$ cat config.mk
export PLATFORM = asap7
export DESIGN_NAME = mem1
export DESIGN_NICKNAME = d
export VERILOG_FILES = /design/src/rtl/mem1_pkg.sv /design/src/rtl/mem1_align.sv /design/src/rtl/mem1.sv
export SDC_FILE = /design/constraint.sdc
export NUM_CORES = 1
export LEC_CHECK = 0
export ABC_AREA = 1
export BUFFER_PORTS_ARGS = -buffer_cell BUFx2_ASAP7_75t_R
export CELL_PAD_IN_SITES_DETAIL_PLACEMENT = 1
export CELL_PAD_IN_SITES_GLOBAL_PLACEMENT = 2
export CORE_UTILIZATION = 38
export CORNER = TC
export CTS_CLUSTER_SIZE = 14
export DETAILED_ROUTE_END_ITERATION = 6
export GPL_TIMING_DRIVEN = 0
export PLACE_DENSITY_LB_ADDON = 0.1
export RECOVER_POWER = 100
export SETUP_SLACK_MARGIN = 2.0
export SYNTH_ARGS = -nofsm -noshare
export SYNTH_HDL_FRONTEND = slang
export SYNTH_HIERARCHICAL = 1
export SYNTH_MINIMUM_KEEP_SIZE = 0
export SYNTH_SLANG_ARGS = --single-unit
$ cat constraint.sdc
# times in ps, capacitances in fF
create_clock -name clk -period 700 [get_ports clk]
set_clock_uncertainty 5 [all_clocks]
set_input_delay 140 -clock clk [delete_from_list [all_inputs] [get_ports clk]]
set_output_delay 140 -clock clk [all_outputs]
set_load 2 [all_outputs]
$ cat src/rtl/mem1_pkg.sv
// Shared widths and FSM state encoding for the mem1 memory-access stage.
// Imported by mem1 and its alignment helper.
package mem1_pkg;

  localparam int REG_SIZE  = 32;
  localparam int ADDR_SIZE = 32;
  localparam int REG_ADDR  = 5;
  localparam int MEM_BE_W  = 4;

  typedef enum logic [1:0] {
    MEM_IDLE = 2'd0,
    MEM_WAIT = 2'd1,
    MEM_DONE = 2'd2
  } memState_e;

endpackage

$ cat src/rtl/mem1_align.sv
// Combinational lane logic for mem1: byte enables, lane-replicated store data
// and sign-extended load data, all little-endian.
module mem_align
  import mem1_pkg::*;
(
  input  logic [1:0]          addrLsb_i,
  input  logic                byteOp_i,
  input  logic [REG_SIZE-1:0] storeData_i,
  input  logic [REG_SIZE-1:0] readData_i,
  output logic [MEM_BE_W-1:0] byteEn_o,
  output logic [REG_SIZE-1:0] storeData_o,
  output logic [REG_SIZE-1:0] loadData_o
);

  logic [7:0] laneByte;

  always_comb begin
    laneByte = readData_i[7:0];
    case (addrLsb_i)
      2'd1:    laneByte = readData_i[15:8];
      2'd2:    laneByte = readData_i[23:16];
      2'd3:    laneByte = readData_i[31:24];
      default: laneByte = readData_i[7:0];
    endcase
  end

  always_comb begin
    byteEn_o    = '1;
    storeData_o = storeData_i;
    loadData_o  = readData_i;
    if (byteOp_i) begin
      byteEn_o    = MEM_BE_W'(1) << addrLsb_i;
      storeData_o = {4{storeData_i[7:0]}};
      loadData_o  = {{24{laneByte[7]}}, laneByte};
    end
  end

endmodule

$ cat src/rtl/mem1.sv
// Memory-access pipeline stage: issues loads/stores on a req/ack data-memory
// port, stalls upstream while an access is in flight, and registers writeback.
module mem1
  import mem1_pkg::*;
(
  input  logic                 clk,
  input  logic                 reset,
  input  logic                 regwrite_in,
  input  logic                 memread,
  input  logic                 memwrite,
  input  logic                 byte_op,
  input  logic [REG_SIZE-1:0]  alu_result,
  input  logic [REG_SIZE-1:0]  data_store,
  input  logic [REG_ADDR-1:0]  wreg_in,
  output logic                 dmem_req,
  output logic                 dmem_we,
  output logic [ADDR_SIZE-1:0] dmem_addr,
  output logic [REG_SIZE-1:0]  dmem_wdata,
  output logic [MEM_BE_W-1:0]  dmem_be,
  input  logic                 dmem_ack,
  input  logic [REG_SIZE-1:0]  dmem_rdata,
  output logic                 stall,
  output logic                 regwrite_out,
  output logic [REG_SIZE-1:0]  wb_data,
  output logic [REG_ADDR-1:0]  dst_reg,
  output logic                 mem_fault
);

  memState_e state_q, state_d;

  logic                 dmemReq_q, dmemWe_q;
  logic [ADDR_SIZE-1:0] dmemAddr_q;
  logic [REG_SIZE-1:0]  dmemWdata_q;
  logic [MEM_BE_W-1:0]  dmemBe_q;
  logic [REG_SIZE-1:0]  loadData_q;
  logic                 regwrite_q, fault_q;
  logic [REG_SIZE-1:0]  wbData_q;
  logic [REG_ADDR-1:0]  dstReg_q;

  logic faultC, access, issue, capture, stallC;
  logic [MEM_BE_W-1:0] alignBe;
  logic [REG_SIZE-1:0] alignStore, alignLoad;

  // Double-op and misaligned word accesses fault instead of touching memory.
  assign faultC = (memread & memwrite) |
                  (~byte_op & (memread | memwrite) & (alu_result[1:0] != 2'b00));
  assign access = (memread | memwrite) & ~faultC;

  mem_align u_align (
    .addrLsb_i   (alu_result[1:0]),
    .byteOp_i    (byte_op),
    .storeData_i (data_store),
    .readData_i  (loadData_q),
    .byteEn_o    (alignBe),
    .storeData_o (alignStore),
    .loadData_o  (alignLoad)
  );

  always_ff @(posedge clk or posedge reset) begin
    if (reset) state_q <= MEM_IDLE;
    else       state_q <= state_d;
  end

  always_comb begin
    state_d = state_q;
    case (state_q)
      MEM_IDLE: if (access)   state_d = MEM_WAIT;
      MEM_WAIT: if (dmem_ack) state_d = MEM_DONE;
      MEM_DONE: state_d = MEM_IDLE;
      default:  state_d = MEM_IDLE;
    endcase
  end

  always_comb begin
    issue   = (state_q == MEM_IDLE) & access;
    capture = (state_q == MEM_WAIT) & dmem_ack;
    stallC  = issue | (state_q == MEM_WAIT);
  end

  always_ff @(posedge clk or posedge reset) begin
    if (reset) begin
      dmemReq_q   <= 1'b0;
      dmemWe_q    <= 1'b0;
      dmemAddr_q  <= '0;
      dmemWdata_q <= '0;
      dmemBe_q    <= '0;
      loadData_q  <= '0;
    end else begin
      if (issue) begin
        dmemReq_q   <= 1'b1;
        dmemWe_q    <= memwrite;
        dmemAddr_q  <= {alu_result[ADDR_SIZE-1:2], 2'b00};
        dmemWdata_q <= alignStore;
        dmemBe_q    <= alignBe;
      end else if (capture) begin
        dmemReq_q <= 1'b0;
      end
      if (capture && memread) loadData_q <= dmem_rdata;
    end
  end

  // A stalled edge emits a bubble; DONE releases the stall so the load lands here.
  always_ff @(posedge clk or posedge reset) begin
    if (reset) begin
      regwrite_q <= 1'b0;
      fault_q    <= 1'b0;
      wbData_q   <= '0;
      dstReg_q   <= '0;
    end else if (stallC) begin
      regwrite_q <= 1'b0;
      fault_q    <= 1'b0;
    end else begin
      regwrite_q <= regwrite_in & ~faultC;
      fault_q    <= faultC;
      wbData_q   <= memread ? alignLoad : alu_result;
      dstReg_q   <= wreg_in;
    end
  end

  assign dmem_req     = dmemReq_q;
  assign dmem_we      = dmemWe_q;
  assign dmem_addr    = dmemAddr_q;
  assign dmem_wdata   = dmemWdata_q;
  assign dmem_be      = dmemBe_q;
  assign stall        = stallC;
  assign regwrite_out = regwrite_q;
  assign wb_data      = wbData_q;
  assign dst_reg      = dstReg_q;
  assign mem_fault    = fault_q;

endmodule

$ cat asap7_excerpts/config.mk
# Some lines of asap7/config.mk
# The design's config.mk overrides what is set with ?=.
export DONT_USE_CELLS          = *x1p*_ASAP7* *xp*_ASAP7*
export DONT_USE_CELLS          += SDF* ICG*
export IO_PLACER_H             ?= M4
export IO_PLACER_V             ?= M5
export MIN_ROUTING_LAYER       ?= M2
export MIN_CLK_ROUTING_LAYER   ?= M4
export MAX_ROUTING_LAYER       ?= M7
$ cat asap7_excerpts/tech.lef
# Some lines of asap7/lef/asap7_tech_1x_201209.lef
LAYER M1
  TYPE ROUTING ;
  DIRECTION VERTICAL ;
  PITCH 0.036 ;
  WIDTH 0.018 ;
END M1
LAYER M2
  TYPE ROUTING ;
  DIRECTION HORIZONTAL ;
  WIDTH 0.018 ;
  PITCH 0.045 0.036 ;
END M2
LAYER M3
  TYPE ROUTING ;
  DIRECTION VERTICAL ;
  PITCH 0.036 ;
  WIDTH 0.018 ;
END M3
LAYER M4
  TYPE ROUTING ;
  DIRECTION HORIZONTAL ;
  PITCH 0.048 ;
  WIDTH 0.024 ;
END M4
LAYER M5
  TYPE ROUTING ;
  DIRECTION VERTICAL ;
  PITCH 0.048 ;
  WIDTH 0.024 ;
END M5
LAYER M6
  TYPE ROUTING ;
  DIRECTION HORIZONTAL ;
  PITCH 0.064 ;
  WIDTH 0.032 ;
END M6
LAYER M7
  TYPE ROUTING ;
  DIRECTION VERTICAL ;
  PITCH 0.064 ;
  WIDTH 0.032 ;
  TYPE ROUTING ;
  DIRECTION VERTICAL ;
END M7
# Some lines of asap7/lef/asap7sc7p5t_28_R_1x_220121a.lef
SITE asap7sc7p5t
  CLASS CORE ;
  SIZE 0.054 BY 0.270 ;
END asap7sc7p5t
$ cat asap7_excerpts/setRC.tcl
# Some lines of asap7/setRC.tcl
# kohm/um and fF/um, for estimates until the routed wires are extracted.
set_layer_rc -layer M2 -resistance 4.62311E-02 -capacitance 1.84542E-01
set_layer_rc -layer M3 -resistance 3.63251E-02 -capacitance 1.53955E-01
set_layer_rc -layer M4 -resistance 2.03083E-02 -capacitance 1.89434E-01
set_layer_rc -layer M5 -resistance 1.93005E-02 -capacitance 1.71593E-01
set_layer_rc -layer M6 -resistance 1.18619E-02 -capacitance 1.76146E-01
set_layer_rc -layer M7 -resistance 1.25311E-02 -capacitance 1.47030E-01
set_wire_rc -signal -resistance 3.23151E-02 -capacitance 1.73323E-01
set_wire_rc -clock -resistance 5.13971E-02 -capacitance 1.44549E-01
$ cat asap7_excerpts/cells.lib
/* An excerpt, not the whole library; the values are those that the flow read. It holds, for a
   selection of cell families, the type with the most total area after synthesis of run 1. It also
   covers part of the worst setup path after synthesis of run 1. Some of that path's arcs have their
   delay table, with only the index points near the path's slews and loads. Where several tables fit
   an arc's edges, the slowest sets its delay; tables that set no delay on this path are left out.
   Further tables are examples, with their first few index points only. All files have the units and
   conditions of the first. Everything else is left out. */
/* asap7/lib/NLDM/asap7sc7p5t_AO_RVT_TT_nldm_211120.lib.gz */
library (asap7sc7p5t_AO_RVT_TT_nldm_211120) {
  delay_model : table_lookup;
  capacitive_load_unit (1,ff);
  leakage_power_unit : "1pW";
  time_unit : "1ps";
  voltage_unit : "1V";
  nom_temperature : 25;
  nom_voltage : 0.7;
  operating_conditions (PVT_0P7V_25C) {
    process : 1;
    temperature : 25;
    voltage : 0.7;
  }
  cell (AO21x1_ASAP7_75t_R) {
    area : 0.08748;
    leakage_power () {
      value : 121.333;
    }
    pin (Y) {
      direction : output;
      function : "(A1 * A2) + (B)";
    }
    pin (A1) {
      direction : input;
      capacitance : 0.556025;
    }
    pin (A2) {
      direction : input;
      capacitance : 0.57002;
    }
    pin (B) {
      direction : input;
      capacitance : 0.570737;
    }
  }
}
/* asap7/lib/NLDM/asap7sc7p5t_INVBUF_RVT_TT_nldm_220122.lib.gz */
library (asap7sc7p5t_INVBUF_RVT_TT_nldm_211120) {
  lu_table_template (delay_template_7x7_x1) {
    variable_1 : input_net_transition;
    variable_2 : total_output_net_capacitance;
  }
  cell (BUFx6f_ASAP7_75t_R) {
    area : 0.1458;
    pin (Y) {
      direction : output;
      function : "A";
      timing () {
        related_pin : "A";
        timing_sense : positive_unate;
        timing_type : combinational;
        cell_fall (delay_template_7x7_x1) {
          index_1 ("5, 10");
          index_2 ("5.76, 11.52");
          values ( \
            "18.1043, 21.8641", \
            "19.9362, 23.7036" \
          );
        }
      }
    }
    pin (A) {
      direction : input;
      capacitance : 1.20287;
    }
  }
  cell (INVx1_ASAP7_75t_R) {
    area : 0.04374;
    leakage_power () {
      value : 51.1588;
    }
    pin (Y) {
      direction : output;
      function : "!A";
    }
    pin (A) {
      direction : input;
      capacitance : 0.619928;
    }
  }
  cell (INVx2_ASAP7_75t_R) {
    area : 0.05832;
    pin (Y) {
      direction : output;
      function : "!A";
      timing () {
        related_pin : "A";
        timing_sense : negative_unate;
        timing_type : combinational;
        cell_rise (delay_template_7x7_x1) {
          index_1 ("5, 10");
          index_2 ("1.44, 2.88, 5.76");
          values ( \
            "6.49347, 9.41474, 15.2047", \
            "8.27935, 11.1874, 16.9408" \
          );
        }
      }
    }
    pin (A) {
      direction : input;
      capacitance : 1.19281;
    }
  }
}
/* asap7/lib/NLDM/asap7sc7p5t_OA_RVT_TT_nldm_211120.lib.gz */
library (asap7sc7p5t_OA_RVT_TT_nldm_211120) {
  lu_table_template (delay_template_7x7_x1) {
    variable_1 : input_net_transition;
    variable_2 : total_output_net_capacitance;
  }
  cell (OAI21x1_ASAP7_75t_R) {
    area : 0.11664;
    leakage_power () {
      value : 140.085;
    }
    pin (Y) {
      direction : output;
      function : "(!A1 * !A2) + (!B)";
      timing () {
        related_pin : "A2";
        timing_sense : negative_unate;
        timing_type : combinational;
        cell_rise (delay_template_7x7_x1) {
          index_1 ("20, 40");
          index_2 ("1.44, 2.88");
          values ( \
            "17.2087, 22.8561", \
            "21.4119, 27.9083" \
          );
        }
      }
      timing () {
        related_pin : "B";
        timing_sense : negative_unate;
        timing_type : combinational;
        when : "(!A1 * A2)";
        cell_fall (delay_template_7x7_x1) {
          index_1 ("5, 10, 20");
          index_2 ("1.44, 2.88, 5.76");
          values ( \
            "10.3949, 14.5718, 22.8155", \
            "11.8825, 16.1018, 24.424", \
            "15.0063, 19.373, 27.5656" \
          );
        }
      }
    }
    pin (A1) {
      direction : input;
      capacitance : 1.1124;
    }
    pin (A2) {
      direction : input;
      capacitance : 0.952497;
    }
    pin (B) {
      direction : input;
      capacitance : 1.25069;
    }
  }
}
/* asap7/lib/NLDM/asap7sc7p5t_SEQ_RVT_TT_nldm_220123.lib */
library (asap7sc7p5t_SEQ_RVT_TT_nldm_220123) {
  power_lut_template (passive_power_template_7x1) {
    variable_1 : input_transition_time;
  }
  cell (DFFASRHQNx1_ASAP7_75t_R) {
    area : 0.37908;
    leakage_power () {
      value : 288.555;
    }
    pin (QN) {
      direction : output;
      function : "IQN";
    }
    pin (CLK) {
      direction : input;
      capacitance : 0.462899;
      internal_power () {
        when : "(!D * !RESETN * !SETN * !QN)";
        rise_power (passive_power_template_7x1) {
          index_1 ("5, 10");
          values ( \
            "0.267014, 0.264108" \
          );
        }
      }
    }
    pin (D) {
      direction : input;
      capacitance : 0.561679;
    }
    pin (RESETN) {
      direction : input;
      capacitance : 0.73979;
    }
    pin (SETN) {
      direction : input;
      capacitance : 1.07945;
    }
    ff (IQN,IQNN) {
      clear : "!SETN";
      clocked_on : "CLK";
      next_state : "!D";
      preset : "!RESETN";
    }
  }
}
/* asap7/lib/NLDM/asap7sc7p5t_SIMPLE_RVT_TT_nldm_211120.lib.gz */
library (asap7sc7p5t_SIMPLE_RVT_TT_nldm_211120) {
  lu_table_template (delay_template_7x7_x1) {
    variable_1 : input_net_transition;
    variable_2 : total_output_net_capacitance;
  }
  power_lut_template (power_template_7x7_x1) {
    variable_1 : input_transition_time;
    variable_2 : total_output_net_capacitance;
  }
  cell (AND2x4_ASAP7_75t_R) {
    area : 0.1458;
    pin (Y) {
      direction : output;
      function : "(A * B)";
      timing () {
        related_pin : "B";
        timing_sense : positive_unate;
        timing_type : combinational;
        cell_fall (delay_template_7x7_x1) {
          index_1 ("10, 20");
          index_2 ("2.88, 5.76");
          values ( \
            "19.9531, 23.0185", \
            "23.5853, 26.6441" \
          );
        }
      }
    }
    pin (A) {
      direction : input;
      capacitance : 1.02282;
    }
    pin (B) {
      direction : input;
      capacitance : 0.986417;
    }
  }
  cell (NAND2x1_ASAP7_75t_R) {
    area : 0.08748;
    leakage_power () {
      value : 91.2355;
    }
    pin (Y) {
      direction : output;
      function : "(!A) + (!B)";
      internal_power () {
        related_pin : "B";
        rise_power (power_template_7x7_x1) {
          index_1 ("5, 10");
          index_2 ("0.72, 1.44, 2.88");
          values ( \
            "0.193895, 0.201608, 0.207855", \
            "0.186267, 0.19231, 0.1993" \
          );
        }
      }
    }
    pin (A) {
      direction : input;
      capacitance : 0.990183;
    }
    pin (B) {
      direction : input;
      capacitance : 0.990331;
    }
  }
}
After elaboration in Yosys (flattened, before gate mapping)
Cells that the tools add are included.
- equality and inequality tests: 6
- shift operators: 1
- multiplexer cells: 12
- bitwise logic cells: 12
- reduce and logical (&&, ||, !) cells: 5
- operator list (kind ; count):
    2-to-1 mux 32 bit ; 3
    one-hot mux 8 bit (3 select lines) ; 1
    AND 1 bit ; 7
    equality test 2 x 1 -> 1 bit (second input constant) ; 2
    equality test 2 bit (second input constant) ; 2
    2-to-1 mux 1 bit ; 4
    2-to-1 mux 2 bit ; 2
    2-to-1 mux 4 bit ; 1
    != test 2 bit (second input constant) ; 2
    one-hot mux 2 bit (2 select lines) ; 1
    nonzero test 2 bit ; 2
    left shift 1 x 2 -> 4 bit (first input constant) ; 1
    bitwise OR 1 bit ; 3
    logical NOT 2 bit ; 1
    NOT 1 bit ; 2
    AND reduction 2 bit ; 1
    logical AND 1 bit ; 1
- register bits: 141
- output and inout bits: 110
- word-level logic and storage cells: 47

Depth between registers and ports, before layout
Gate-level depths: netlist of run 1.
- word-level depth: 9
- depth in mapped cells: 10

By module
Netlist of run 1, hierarchy kept.
- by module, submodules not included (module ; instances ; cells an instance ; area an instance (um^2)):
    mem1 ; 1 ; 721 ; 101.462
    mem_align ; 1 ; 156 ; 15.032

Least setup slack after synthesis of run 1
OpenSTA, ideal clock, no wires.
- path type: input-to-output
- start: in memread
- end: out stall
- arrival time: 273.3 ps
- required time: 555.0 ps
- setup slack: 281.7 ps
- cell stages on the path: 7
- path buffers: 3
- path through: BUFx6f -> AND2x4 -> INVx2 -> OAI21x1 -> OAI21x1 -> BUFx6f -> BUFx12f
- word-level cells in the longest chain between the ends: 8
- elaborated cells between the ends (all ways): 9
- those cells by class: 9 x bitwise
- RTL lines (item ; line ; source):
    start, declared ; mem1.sv:9 ; input logic memread,
    bitwise OR 1 bit ; mem1.sv:46, mem1.sv:47 ;
    AND 1 bit (2 in series) ; mem1.sv:46 ; (~byte_op & (memread | memwrite) & (alu_result[1:0] != 2'b00));
    bitwise OR 1 bit ; mem1.sv:45 ; assign faultC = (memread & memwrite) |
    NOT 1 bit ; mem1.sv:47 ; assign access = (memread | memwrite) & ~faultC;
    AND 1 bit * ; mem1.sv:47 ;
    AND 1 bit * ; mem1.sv:75 ; issue = (state_q == MEM_IDLE) & access;
    bitwise OR 1 bit * ; mem1.sv:77 ; stallC = issue | (state_q == MEM_WAIT);
    end, declared ; mem1.sv:22 ; output logic stall,
Mark *: on every way between the ends. The rest lies on a longest branch, timed or not.

Worst setup path after layout of run 1
- start: in memwrite
- end: out stall
- word-level cells in the longest chain between the ends: 8
- elaborated cells between the ends (all ways): 9
- those cells by class: 9 x bitwise
- RTL lines (item ; line ; source):
    start, declared ; mem1.sv:10 ; input logic memwrite,
    bitwise OR 1 bit ; mem1.sv:46, mem1.sv:47 ;
    AND 1 bit (2 in series) ; mem1.sv:46 ;
    bitwise OR 1 bit ; mem1.sv:45 ;
    NOT 1 bit ; mem1.sv:47 ;
    AND 1 bit * ; mem1.sv:47 ;
    AND 1 bit * ; mem1.sv:75 ;
    bitwise OR 1 bit * ; mem1.sv:77 ;
Marks and branches as above.

Use of the excerpt's cells after synthesis of run 1
- cells by type (library cell ; count ; total area (um^2)):
    DFFASRHQNx1 ; 141 ; 53.450
    NAND2x1 ; 226 ; 19.770
    OAI21x1 ; 97 ; 11.314
    INVx1 ; 158 ; 6.911
    AO21x1 ; 62 ; 5.424
    BUFx6f ; 10 ; 1.458
    AND2x4 ; 2 ; 0.292
    INVx2 ; 2 ; 0.117
    types not in the excerpt (19) ; 179 ; 17.758
    total ; 877 ; 116.494

Cell delays on the worst setup path before layout of run 1
OpenSTA, ideal clock, no wires.
- path type: input-to-output
- arrival at the input port: 140.0 ps
- arcs (library cell ; arc ; edge in and out ; input slew (ps) ; fanout ; load capacitance (fF) ; cell delay (ps) ; output arrival (ps)):
    BUFx6f ; A -> Y ; fall -> fall ; 0.0 ; 10 ; 9.05 ; 18.4 ; 158.4
    AND2x4 ; B -> Y ; fall -> fall ; 15.0 ; 2 ; 2.32 ; 21.2 ; 179.6
    INVx2 ; A -> Y ; fall -> rise ; 8.9 ; 1 ; 1.25 ; 7.5 ; 187.1
    OAI21x1 ; B -> Y ; rise -> fall ; 8.0 ; 2 ; 3.00 ; 15.8 ; 202.9
    OAI21x1 ; A2 -> Y ; fall -> rise ; 24.4 ; 2 ; 1.74 ; 19.3 ; 222.2
    BUFx6f ; A -> Y ; rise -> rise ; 27.4 ; 10 ; 11.46 ; 28.2 ; 250.5
    BUFx12f ; A -> Y ; rise -> rise ; 21.3 ; 10 ; 10.90 ; 22.8 ; 273.3
- arrival time: 273.3 ps
- required time: 555.0 ps
- setup slack: 281.7 ps

==> results of run 1 <==
## layout by cell type, fill, tap and decap left out, drive strengths merged
cell type / instances
AO21: 62
OAI21: 97
NOR2: 6
NOR3: 1
TIEHI: 141
OR3: 1
AOI22: 7
DFFASRHQN: 141
BUF: 297
NAND2: 237
AOI21: 18
TIELO: 2
INV: 170
AND4: 1
NAND3: 1
CKINVDC: 1
AND2: 51
OA21: 32
## metal layers
layer	global-route usage (%)	vias to the layer above	routed length [µm]
M1	-	3257	-
M3	16.0	427	1230
M6	0	0	0
M7	0	-	0
M2	22.2	4431	1200
M4	3.00	134	207
M5	3.70	0	169
## stage by stage
stage / setup slack [ps] / std cells / power (mW)
final: 187 / 1394 / 1.28
after global routing: 175 / 1394 / 1.33
after CTS: 236 / 1394 / 1.30
after detailed placement: 236 / 1362 / 1.06
after global placement: 26.4 / 1360 / 1.06
after floorplan: 174 / 1018 / 0.892
## worst max-delay path by stage
stage                        start                   endpoint  slack [ps]  depth (start not counted)
after detailed placement  memwrite                      stall         236                          8
after CTS                 memwrite                      stall         236                          8
after global routing      memwrite                      stall         175                          8
final                     memwrite                      stall         187                          8
after floorplan              reset  dmem_addr[10]$_DFFE_PP0P_         174                          1
after global placement       reset     dst_reg[2]$_DFFE_PP0N_          26                          2
## cells in the mapped netlist, drive strengths merged
cell | n | share of area (%)
OA21 | 32 | 2.8
TIELO | 1 | 0.038
BUF | 58 | 4.8
INV | 162 | 6.2
DFFASRHQN | 141 | 46
TIEHI | 1 | 0.038
AOI21 | 18 | 1.8
AND2 | 51 | 3.9
AO21 | 62 | 4.7
OR3 | 1 | 0.075
AND4 | 1 | 0.088
NAND2 | 237 | 18
AOI22 | 7 | 0.88
NOR3 | 1 | 0.14
NOR2 | 6 | 0.50
NAND3 | 1 | 0.14
OAI21 | 97 | 9.7
## power by group through the flow
stage	Sequential (mW)	Clock (mW)	Combinational, mW
after floorplan	0.467	0	0.425
after global routing	0.476	0.254	0.603
final	0.469	0.242	0.567
after detailed placement	0.475	0	0.585
after global placement	0.476	0	0.580
after CTS	0.470	0.246	0.587
## critical path, stage by stage
cell and delay (ps):
BUFx2 23, AND2x2 28, INVx1 12, OAI21x1 16, OAI21x1 18, BUFx2 43, BUFx2 50, BUFx2 33
## cells by family after synthesis
| logic type | synth area share (%) |
|---|---|
| buffers and inverters | 11.0 |
| AOI/OAI and AO/OA | 19.8 |
| DFF | 45.9 |
| other | 0.0751 |
| and+or+nand+nor | 23.2 |
## layout make-up
type	count	area share (%)
Sequential cell	141	36.4
Multi-Input combinational cell	514	34.0
Timing Repair Buffer	216	10.7
Inverter	162	4.89
Tie cell	143	4.26
Buffer	58	3.34
Clock buffer	23	3.09
Tap cell	128	2.54
Clock inverter	9	0.725
==> metrics.md, run 1 <==
| Metric | Value |
|---|---|
| Status | `finished with violations` |
| Failing checks | `slew limit` |
| Post-synthesis sequential area ratio | `45.9%` |
| # setup viols final | `0` |
| Worst Hold Launch | `dmem_addr[15]$_DFFE_PP0P_` |
| Avg Inst Size Synth | `roughly 0.13 µm²` |
| Row count | `64` |
| Total CTS buffers | `17` |
| WHS Endpoint | `dmem_addr[15]$_DFFE_PP0P_` |
| Dpl cell area | `roughly 140 µm²` |
| PortBufs | `214` |
| Fraction of layout instances using a drive strength above 1 | `31.6%` |
| Hold path cells | `1` |
| Clock power frac | `18.9%` |
| Hold Vio Cnt, Final | `0` |
| Seq pwr share | `36.7%` |
| 1st-pass router iterations | `4` |
| H-tree depth | `4` |
| Layout filler cell count | `approximately 2200` |
| Number of vias in the routed layout | `roughly 8200` |
| Sinks on Clock Net | `141` |
| Die Area | `between 300 and 400 µm²` |
| Final Core Density | `48.7%` |
| Final nets | `1361` |
| CP Class | `primary input to output port` |
| GR Util All Layers | `9.06%` |
| Max rail drop VDD | `1790 µV` |
| WL/cell | `2.01 µm` |
| Die W | `19.5 µm` |
| Detailed Route Iter0 Violations | `155` |
| Tmin final | `between 500 and 600 ps` |
| Max-slew violations | `46` |
| FMAX | `1950 MHz` |
| Switching portion of total power | `between 30% and 40%` |
| Synthesized netlist cell count | `877` |
| Yosys Warn Count | `33` |
| Reg2reg path depth | `9` |
| CTS tree | `done` |
| Clock root buffer | `BUFx4` |
| Area of all placed cells without fillers | `147 µm²` |
| Switch Pwr | `0.497 mW` |
| Int Pwr | `approximately 0.78 mW` |
| GR Overflow Total | `0` |
| Req. time, crit path | `555 ps` |
| RSZ-0062 raised after global routing | `no` |
| Synthesized area | `between 100 and 150 µm²` |
| RR Endpoint | `wb_data[20]$_DFFE_PP0N_` |
| CP arrival | `368 ps` |
| Detailed placement HPWL | `2300 µm` |
| Vias in the first global route | `roughly 7900` |
| Die Span Y | `19.5 µm` |
| Post-cts repair resize count | `0` |
| Top Ports | `218` |
| Maximum capacitance violations | `0` |
| Routed Antenna Nets | `0` |
| Starting density of the core | `between 30% and 40%` |
| Antenna fix cells | `0` |
| Hold Worst Slack | `50.8 ps` |
| Total Neg Setup Slack | `0 ps` |
| Area Overhead vs Synth | `26.0%` |
| Multi-input gate area | `49.9 µm²` |
| Hold_buf cts | `0` |
| Netlist cell types | `27` |
| Hold crit path type | `flop to flop` |
| Final estimated routing congestion in global placement | `0.556` |
| R2R Setup Slk | `385 ps` |
| Via density | `5.92` |
| Clk pin slew, worst setup/hold paths | `16 ps` |
| Synthesized flop and latch total | `~140` |
| Worst r2r src | `loadData_q[7]$_DFFE_PP0P_` |
| CTS Buffer Depth | `2` |
| Clock latency on the worst-skew pair | `86 ps` |
| LEAKAGE | `96.5 nW` |
| Register area | `53.5 µm²` |
| Worst setup EP type | `output port` |
| Power density over the cells | `8710 mW/mm²` |
| Worst setup SP type | `primary input` |
| Worst Path Max Fanout | `10` |
| Post-CTS Setup Bufs | `0` |
| Total routed wirelength | `2800 µm` |
| Pin count of the biggest net entering global routing | `between 50 and 60` |
| Max_slew headroom | `-18.9%` |
| Core area | `301 µm²` |
| Logic pwr share | `44.4%` |
| First-pass GRT wire length | `4290 µm` |
| Fin crit share | `73.2%` |
| Post-route DRC | `0` |
| Worst-margin pin slew | `roughly 380 ps` |
Power figures use the tool's default switching activity.
==> run 2: changes to the inputs <==
--- a/config.mk
+++ b/config.mk
@@ -9,7 +9,7 @@
 export BUFFER_PORTS_ARGS = -buffer_cell BUFx2_ASAP7_75t_R
 export CELL_PAD_IN_SITES_DETAIL_PLACEMENT = 1
 export CELL_PAD_IN_SITES_GLOBAL_PLACEMENT = 2
-export CORE_UTILIZATION = 38
+export CORE_UTILIZATION = 35
 export CORNER = TC
 export CTS_CLUSTER_SIZE = 14
 export DETAILED_ROUTE_END_ITERATION = 6
==> constraint.sdc (replaced) <==
# times in ps, capacitances in fF
create_clock -name clk -period 515 [get_ports clk]
set_clock_uncertainty 5 [all_clocks]
set_input_delay 103 -clock clk [delete_from_list [all_inputs] [get_ports clk]]
set_output_delay 103 -clock clk [all_outputs]
set_load 2 [all_outputs]
==> metrics.md, run 2 (synthesis gave the netlist of run 1 again) <==
| Metric | Value |
|---|---|
| Status | `completed` |
| GR Overflow Total | `0` |
| Sequence of cells on the critical path | `INVx1 -> NOR2x1 -> INVx1 -> OAI21x1 -> BUFx2 -> BUFx12f -> BUFx2` |
| Die Span Y | `20.2 µm` |
| Max rail drop VDD | `2660 µV` |
| Total routed wirelength | `a little under 3000 µm` |
| Antenna fix cells | `0` |
| Final Core Density | `44.6%` |
| CTS tree | `done` |
| Hold Vio Cnt, Final | `0` |
| Fraction of layout instances using a drive strength above 1 | `31.8%` |
| CTS Buffer Depth | `2` |
| GR Util M2 | `21.3%` |
| Maximum capacitance violations | `0` |
| Total CTS buffers | `17` |
| Crit-path slowest cell | `DFFASRHQNx1` |
| Worst Path Max Fanout | `10` |
| Worst-margin pin slew | `~280 ps` |
| Hold_buf cts | `0` |
| Req. time, crit path | `between 400 and 500 ps` |
| Power density over the cells | `between 10000 and 15000 mW/mm²` |
| RSZ-0062 raised after global routing | `no` |
| Tmin final | `436 ps` |
| Most frequent cells in the layout | `BUFx2, NAND2x1, INVx1` |
| H-tree depth | `4` |
| Switching portion of total power | `38.5%` |
| R2R Setup Slk | `202 ps` |
| Max-slew violations | `0` |
| Grt M4 use | `2.85%` |
| Crit path largest cell delay | `60 ps` |
| Int Pwr | `around 1.1 mW` |
| Final nets | `1361` |
| Sinks on Clock Net | `141` |
| WL/cell | `~2.1 µm` |
| Post-CTS Setup Bufs | `0` |
| Commonest non-fill, non-tap cell in the layout | `BUFx2` |
| Die W | `about 20 µm` |
| Clock latency on the worst-skew pair | `86 ps` |
| Clock root buffer | `BUFx4` |
| Starting density of the core | `between 30 and 40%` |
| LEAKAGE | `96.8 nW` |
| Post-cts repair resize count | `0` |
| WHS Endpoint | `regwrite_out$_DFF_PP0_` |
| Seq pwr share | `approximately 37%` |
| CP Class | `flop to output port` |
| Detailed Route Iter0 Violations | `153` |
| Number of vias in the routed layout | `8330` |
| GR M3 Demand/Resource | `15.5%` |
| 1st-pass router iterations | `4` |
| Switch Pwr | `0.670 mW` |
| Worst setup SP type | `flop` |
| FMAX | `2290 MHz` |
| # setup viols final | `0` |
| Placed cell count | `about 1400` |
| Hold path cells | `2` |
| Worst r2r src | `loadData_q[23]$_DFFE_PP0P_` |
| Area Overhead vs Synth | `26.1%` |
| GR Util All Layers | `under 10%` |
| PortBufs | `214` |
| RR Endpoint | `wb_data[21]$_DFFE_PP0N_` |
| Via density | `5.95` |
| CP arrival | `328 ps` |
| First-pass GRT wire length | `4410 µm` |
| Worst path bufs/invs | `5` |
| Post-Layout Cell Count | `1400` |
| Post-route DRC | `0` |
| Pin count of the biggest net entering global routing | `58` |
| CP startpoint | `state_q[1]$_DFFE_PP0P_` |
| Max_slew headroom | `between 10% and 20%` |
| CP top delay family | `buffers and inverters` |
| Vias in the first global route | `8168` |
| Hold crit path type | `primary input to flop` |
| Reg2reg path depth | `10` |
| Worst Hold Launch | `regwrite_in` |
| Core area | `329 µm²` |
| Die Area | `roughly 410 µm²` |
| Top Ports | `218` |
| Row count | `67` |
| Routed Antenna Nets | `0` |
| Logic pwr share | `44.4%` |
| Detailed placement HPWL | `2340 µm` |
| Worst setup EP type | `output port` |
| Fin crit share | `84.7%` |
| Clock power frac | `19.0%` |
| Hold Worst Slack | `just over 30 ps` |
| GRT busiest layer | `M2` |
| Clk pin slew, worst setup/hold paths | `15 ps` |
| Final estimated routing congestion in global placement | `~0.57` |
[run 2: power by group through the flow]
stage	logic [mW]	clock network (mW)	registers, mW
global route	0.822	0.350	0.648
global placement	0.791	0	0.648
floorplan	0.577	0	0.635
detailed placement	0.796	0	0.647
finish	0.773	0.332	0.638
CTS	0.799	0.339	0.639
[run 2: how the worst max path moves through the flow]
stage / slack [ps] / end / depth (start not counted)
floorplan: 26 / dmem_addr[10]$_DFFE_PP0P_ / 1
global placement: -128 / dst_reg[3]$_DFFE_PP0N_ / 2
detailed placement: 123 / stall / 8
CTS: 90 / stall / 7
global route: 57 / stall / 7
finish: 79 / stall / 7
[run 2: final cells by class]
class | count | area (µm²)
fillers | 2319 | 182
tie cells | 143 | 6.25
flip-flops and latches | 141 | 53.5
well taps | 134 | 3.91
multi-input cells | 514 | 50.0
plain buffers | 58 | 4.88
clock inverters | 6 | 0.525
inverters | 162 | 7.20
clock buffers | 26 | 4.96
repair buffers | 216 | 15.7
[run 2: metal layers]
layer  share of wire, %  vias up  wire length [µm]
M4                  7.6      149               220
M1                    -     3257                 -
M6                    0        0                 0
M2                   43     4518              1240
M3                   43      404              1250
M7                    0        -                 0
M5                  6.0        2               172
[run 2: per-stage QoR]
stage          instance area [µm²]  total power, mW  setup slack [ps]  setup TNS, ps
4_1_cts                        149             1.78              90.4              0
6_report                       147             1.74              78.7              0
5_1_grt                        147             1.82              56.7              0
2_1_floorplan                  123             1.21              25.7              0
3_5_place_dp                   143             1.44               123              0
3_3_place_gp                   142             1.44              -128         -16493
==> run 3: changes to the inputs <==
==> constraint.sdc (replaced) <==
# times in ps, capacitances in fF
create_clock -name clk -period 405 [get_ports clk]
set_clock_uncertainty 5 [all_clocks]
set_input_delay 81 -clock clk [delete_from_list [all_inputs] [get_ports clk]]
set_output_delay 81 -clock clk [all_outputs]
set_load 2 [all_outputs]
==> metrics.md, run 3 (synthesis gave the netlist of run 1 again) <==
| Metric | Value |
|---|---|
| Worst setup SP type | `flop` |
| Clock power frac | `18.3%` |
| Die Span Y | `a little over 20 µm` |
| Req. time, crit path | `319 ps` |
| WL/cell | `2.06 µm` |
| Tmin final | `385 ps` |
| Failing checks | `slew limit` |
| Row count | `67` |
| Crit path largest cell delay | `59 ps` |
| CP Class | `flop to output port` |
| M4 Wirelength | `a little over 200 µm` |
| Area of all placed cells without fillers | `147 µm²` |
| LEAKAGE | `96.4 nW` |
| Sequence of cells on the critical path | `INVx1 -> NOR2x2 -> INVx1 -> OAI21x1 -> BUFx6f -> BUFx12f -> BUFx2` |
| Top Ports | `218` |
| Seq pwr share | `36.9%` |
| Hold Vio Cnt, Final | `0` |
| Max_slew headroom | `-33.3%` |
| Total Neg Setup Slack | `0 ps` |
| Hold crit path type | `primary input to flop` |
| Clock root buffer | `BUFx4` |
| Total CTS buffers | `17` |
| Commonest non-fill, non-tap cell in the layout | `BUFx2` |
| Starting density of the core | `35.4%` |
| GR Overflow Total | `0` |
| Logic pwr share | `44.8%` |
| Maximum capacitance violations | `0` |
| Power density over the cells | `15000 mW/mm²` |
| First-pass GRT wire length | `4400 µm` |
| Vias in the first global route | `between 7000 and 8000` |
| Detailed placement HPWL | `2370 µm` |
| Fraction of layout instances using a drive strength above 1 | `32.0%` |
| Die W | `20.2 µm` |
| Sinks on Clock Net | `141` |
| Crit-path slowest cell | `DFFASRHQNx1` |
| Post-route DRC | `0` |
| Register area | `roughly 53 µm²` |
| Via density | `5.93` |
| # setup viols final | `0` |
| Most frequent cells in the layout | `BUFx2, NAND2x1, INVx1` |
| Die Area | `a little over 400 µm²` |
| Int Pwr | `1.34 mW` |
| Detailed Route Iter0 Violations | `174` |
| Final estimated routing congestion in global placement | `0.573` |
| Total routed wirelength | `2890 µm` |
| Switch Pwr | `0.856 mW` |
| Crit path top cell by count | `INVx1` |
| Clock latency on the worst-skew pair | `88 ps` |
| 1st-pass router iterations | `3` |
| CP arrival | `between 200 and 300 ps` |
| Max-slew violations | `48` |
| Final nets | `1362` |
| Status | `finished with violations` |
| Antenna fix cells | `0` |
| Number of vias in the routed layout | `8301` |
| Max rail drop VDD | `3460 µV` |
| Dpl cell area | `roughly 140 µm²` |
| Core area | `329 µm²` |
| Worst setup EP type | `output port` |
| Routed Antenna Nets | `0` |
| GR Util All Layers | `between 8 and 9%` |
| Area Overhead vs Synth | `26.0%` |
| Multi-input gate area | `50.1 µm²` |
| Layout filler cell count | `2266` |
| Clk pin slew, worst setup/hold paths | `17 ps` |
| CP top delay family | `buffers and inverters` |
| CTS tree | `done` |
| Switching portion of total power | `39.0%` |
| RSZ-0062 raised after global routing | `no` |
| Pin count of the biggest net entering global routing | `between 50 and 60` |
| PortBufs | `214` |
| CTS Buffer Depth | `2` |
| Worst Path Max Fanout | `10` |
| Wire length on M2 | `1270 µm` |
| H-tree depth | `4` |
| Worst path bufs/invs | `5` |
| Fin crit share | `95.0%` |
| FMAX | `between 2000 and 3000 MHz` |
| Worst-margin pin slew | `around 430 ps` |
| M3 WL post-DR | `1270 µm` |
## run 3: area by class of cell
class / instances / area share (%)
Buffer: 58 / 3.39
Clock buffer: 24 / 3.03
Clock inverter: 8 / 0.447
Inverter: 162 / 4.91
Multi-Input combinational cell: 514 / 34.1
Sequential cell: 141 / 36.4
Tap cell: 134 / 2.66
Tie cell: 143 / 4.26
Timing Repair Buffer: 217 / 10.8
## run 3: per-stage QoR
step / instances / total power [mW] / hold WS (ps) / setup WS (ps) / util [%]
floorplan: 1018 / 1.54 / 49.8 / 105 / -
global placement: 1366 / 1.83 / 51.1 / 46.4 / 43.2
detailed placement: 1368 / 1.84 / 51.7 / 57.5 / 43.5
CTS: 1400 / 2.24 / 5.96 / 5.43 / 45.0
global route: 1401 / 2.30 / 1.41 / 4.56 / 44.6
finish: 1401 / 2.20 / 10.2 / 20.4 / 44.6
## run 3: routing by layer
metal	vias to the layer above	global-route usage [%]
M2	4524	21.8
M4	147	2.79
M1	3259	-
M7	-	0
M6	0	0
M5	2	3.16
M3	369	15.5
## run 3: path summary, 6_finish.rpt
check                                     startpoint                         end  slack [ps]  depth (start not counted)
setup / recovery              state_q[1]$_DFFE_PP0P_                       stall          20                          7
hold / removal                         dmem_rdata[2]   loadData_q[2]$_DFFE_PP0P_          10                          2
min in group asynchronous                      reset      dst_reg[0]$_DFFE_PP0N_          95                          2
setup reg to reg              state_q[0]$_DFFE_PP0P_  dmem_wdata[11]$_DFFE_PP0P_          90                          6
max in group asynchronous                      reset  loadData_q[19]$_DFFE_PP0P_          54                          3
hold reg to reg            dmem_addr[26]$_DFFE_PP0P_   dmem_addr[26]$_DFFE_PP0P_          51                          1
## run 3: power by group through the flow
stage	clock, mW	combinational, mW	sequential, mW
global placement	0	1.01	0.821
detailed placement	0	1.01	0.823
CTS	0.410	1.02	0.813
floorplan	0	0.734	0.806
global route	0.424	1.05	0.825
finish	0.402	0.984	0.812
## run 3: what timing repair did
action / CTS / global route
hold buffers: 0 / 0
endpoints found under the setup margin: 0 / 1
gates resized for setup: 0 / 1
setup buffers: 0 / 1
## run 3: worst reg2reg max path, delay by kind of cell, from the launching register on
family                 cells  stage delay (ps)
AND/OR/NAND/NOR            2               79
AO/OA/AOI/OAI              2               34
flip-flops                 1               69
buffers and inverters      2              108
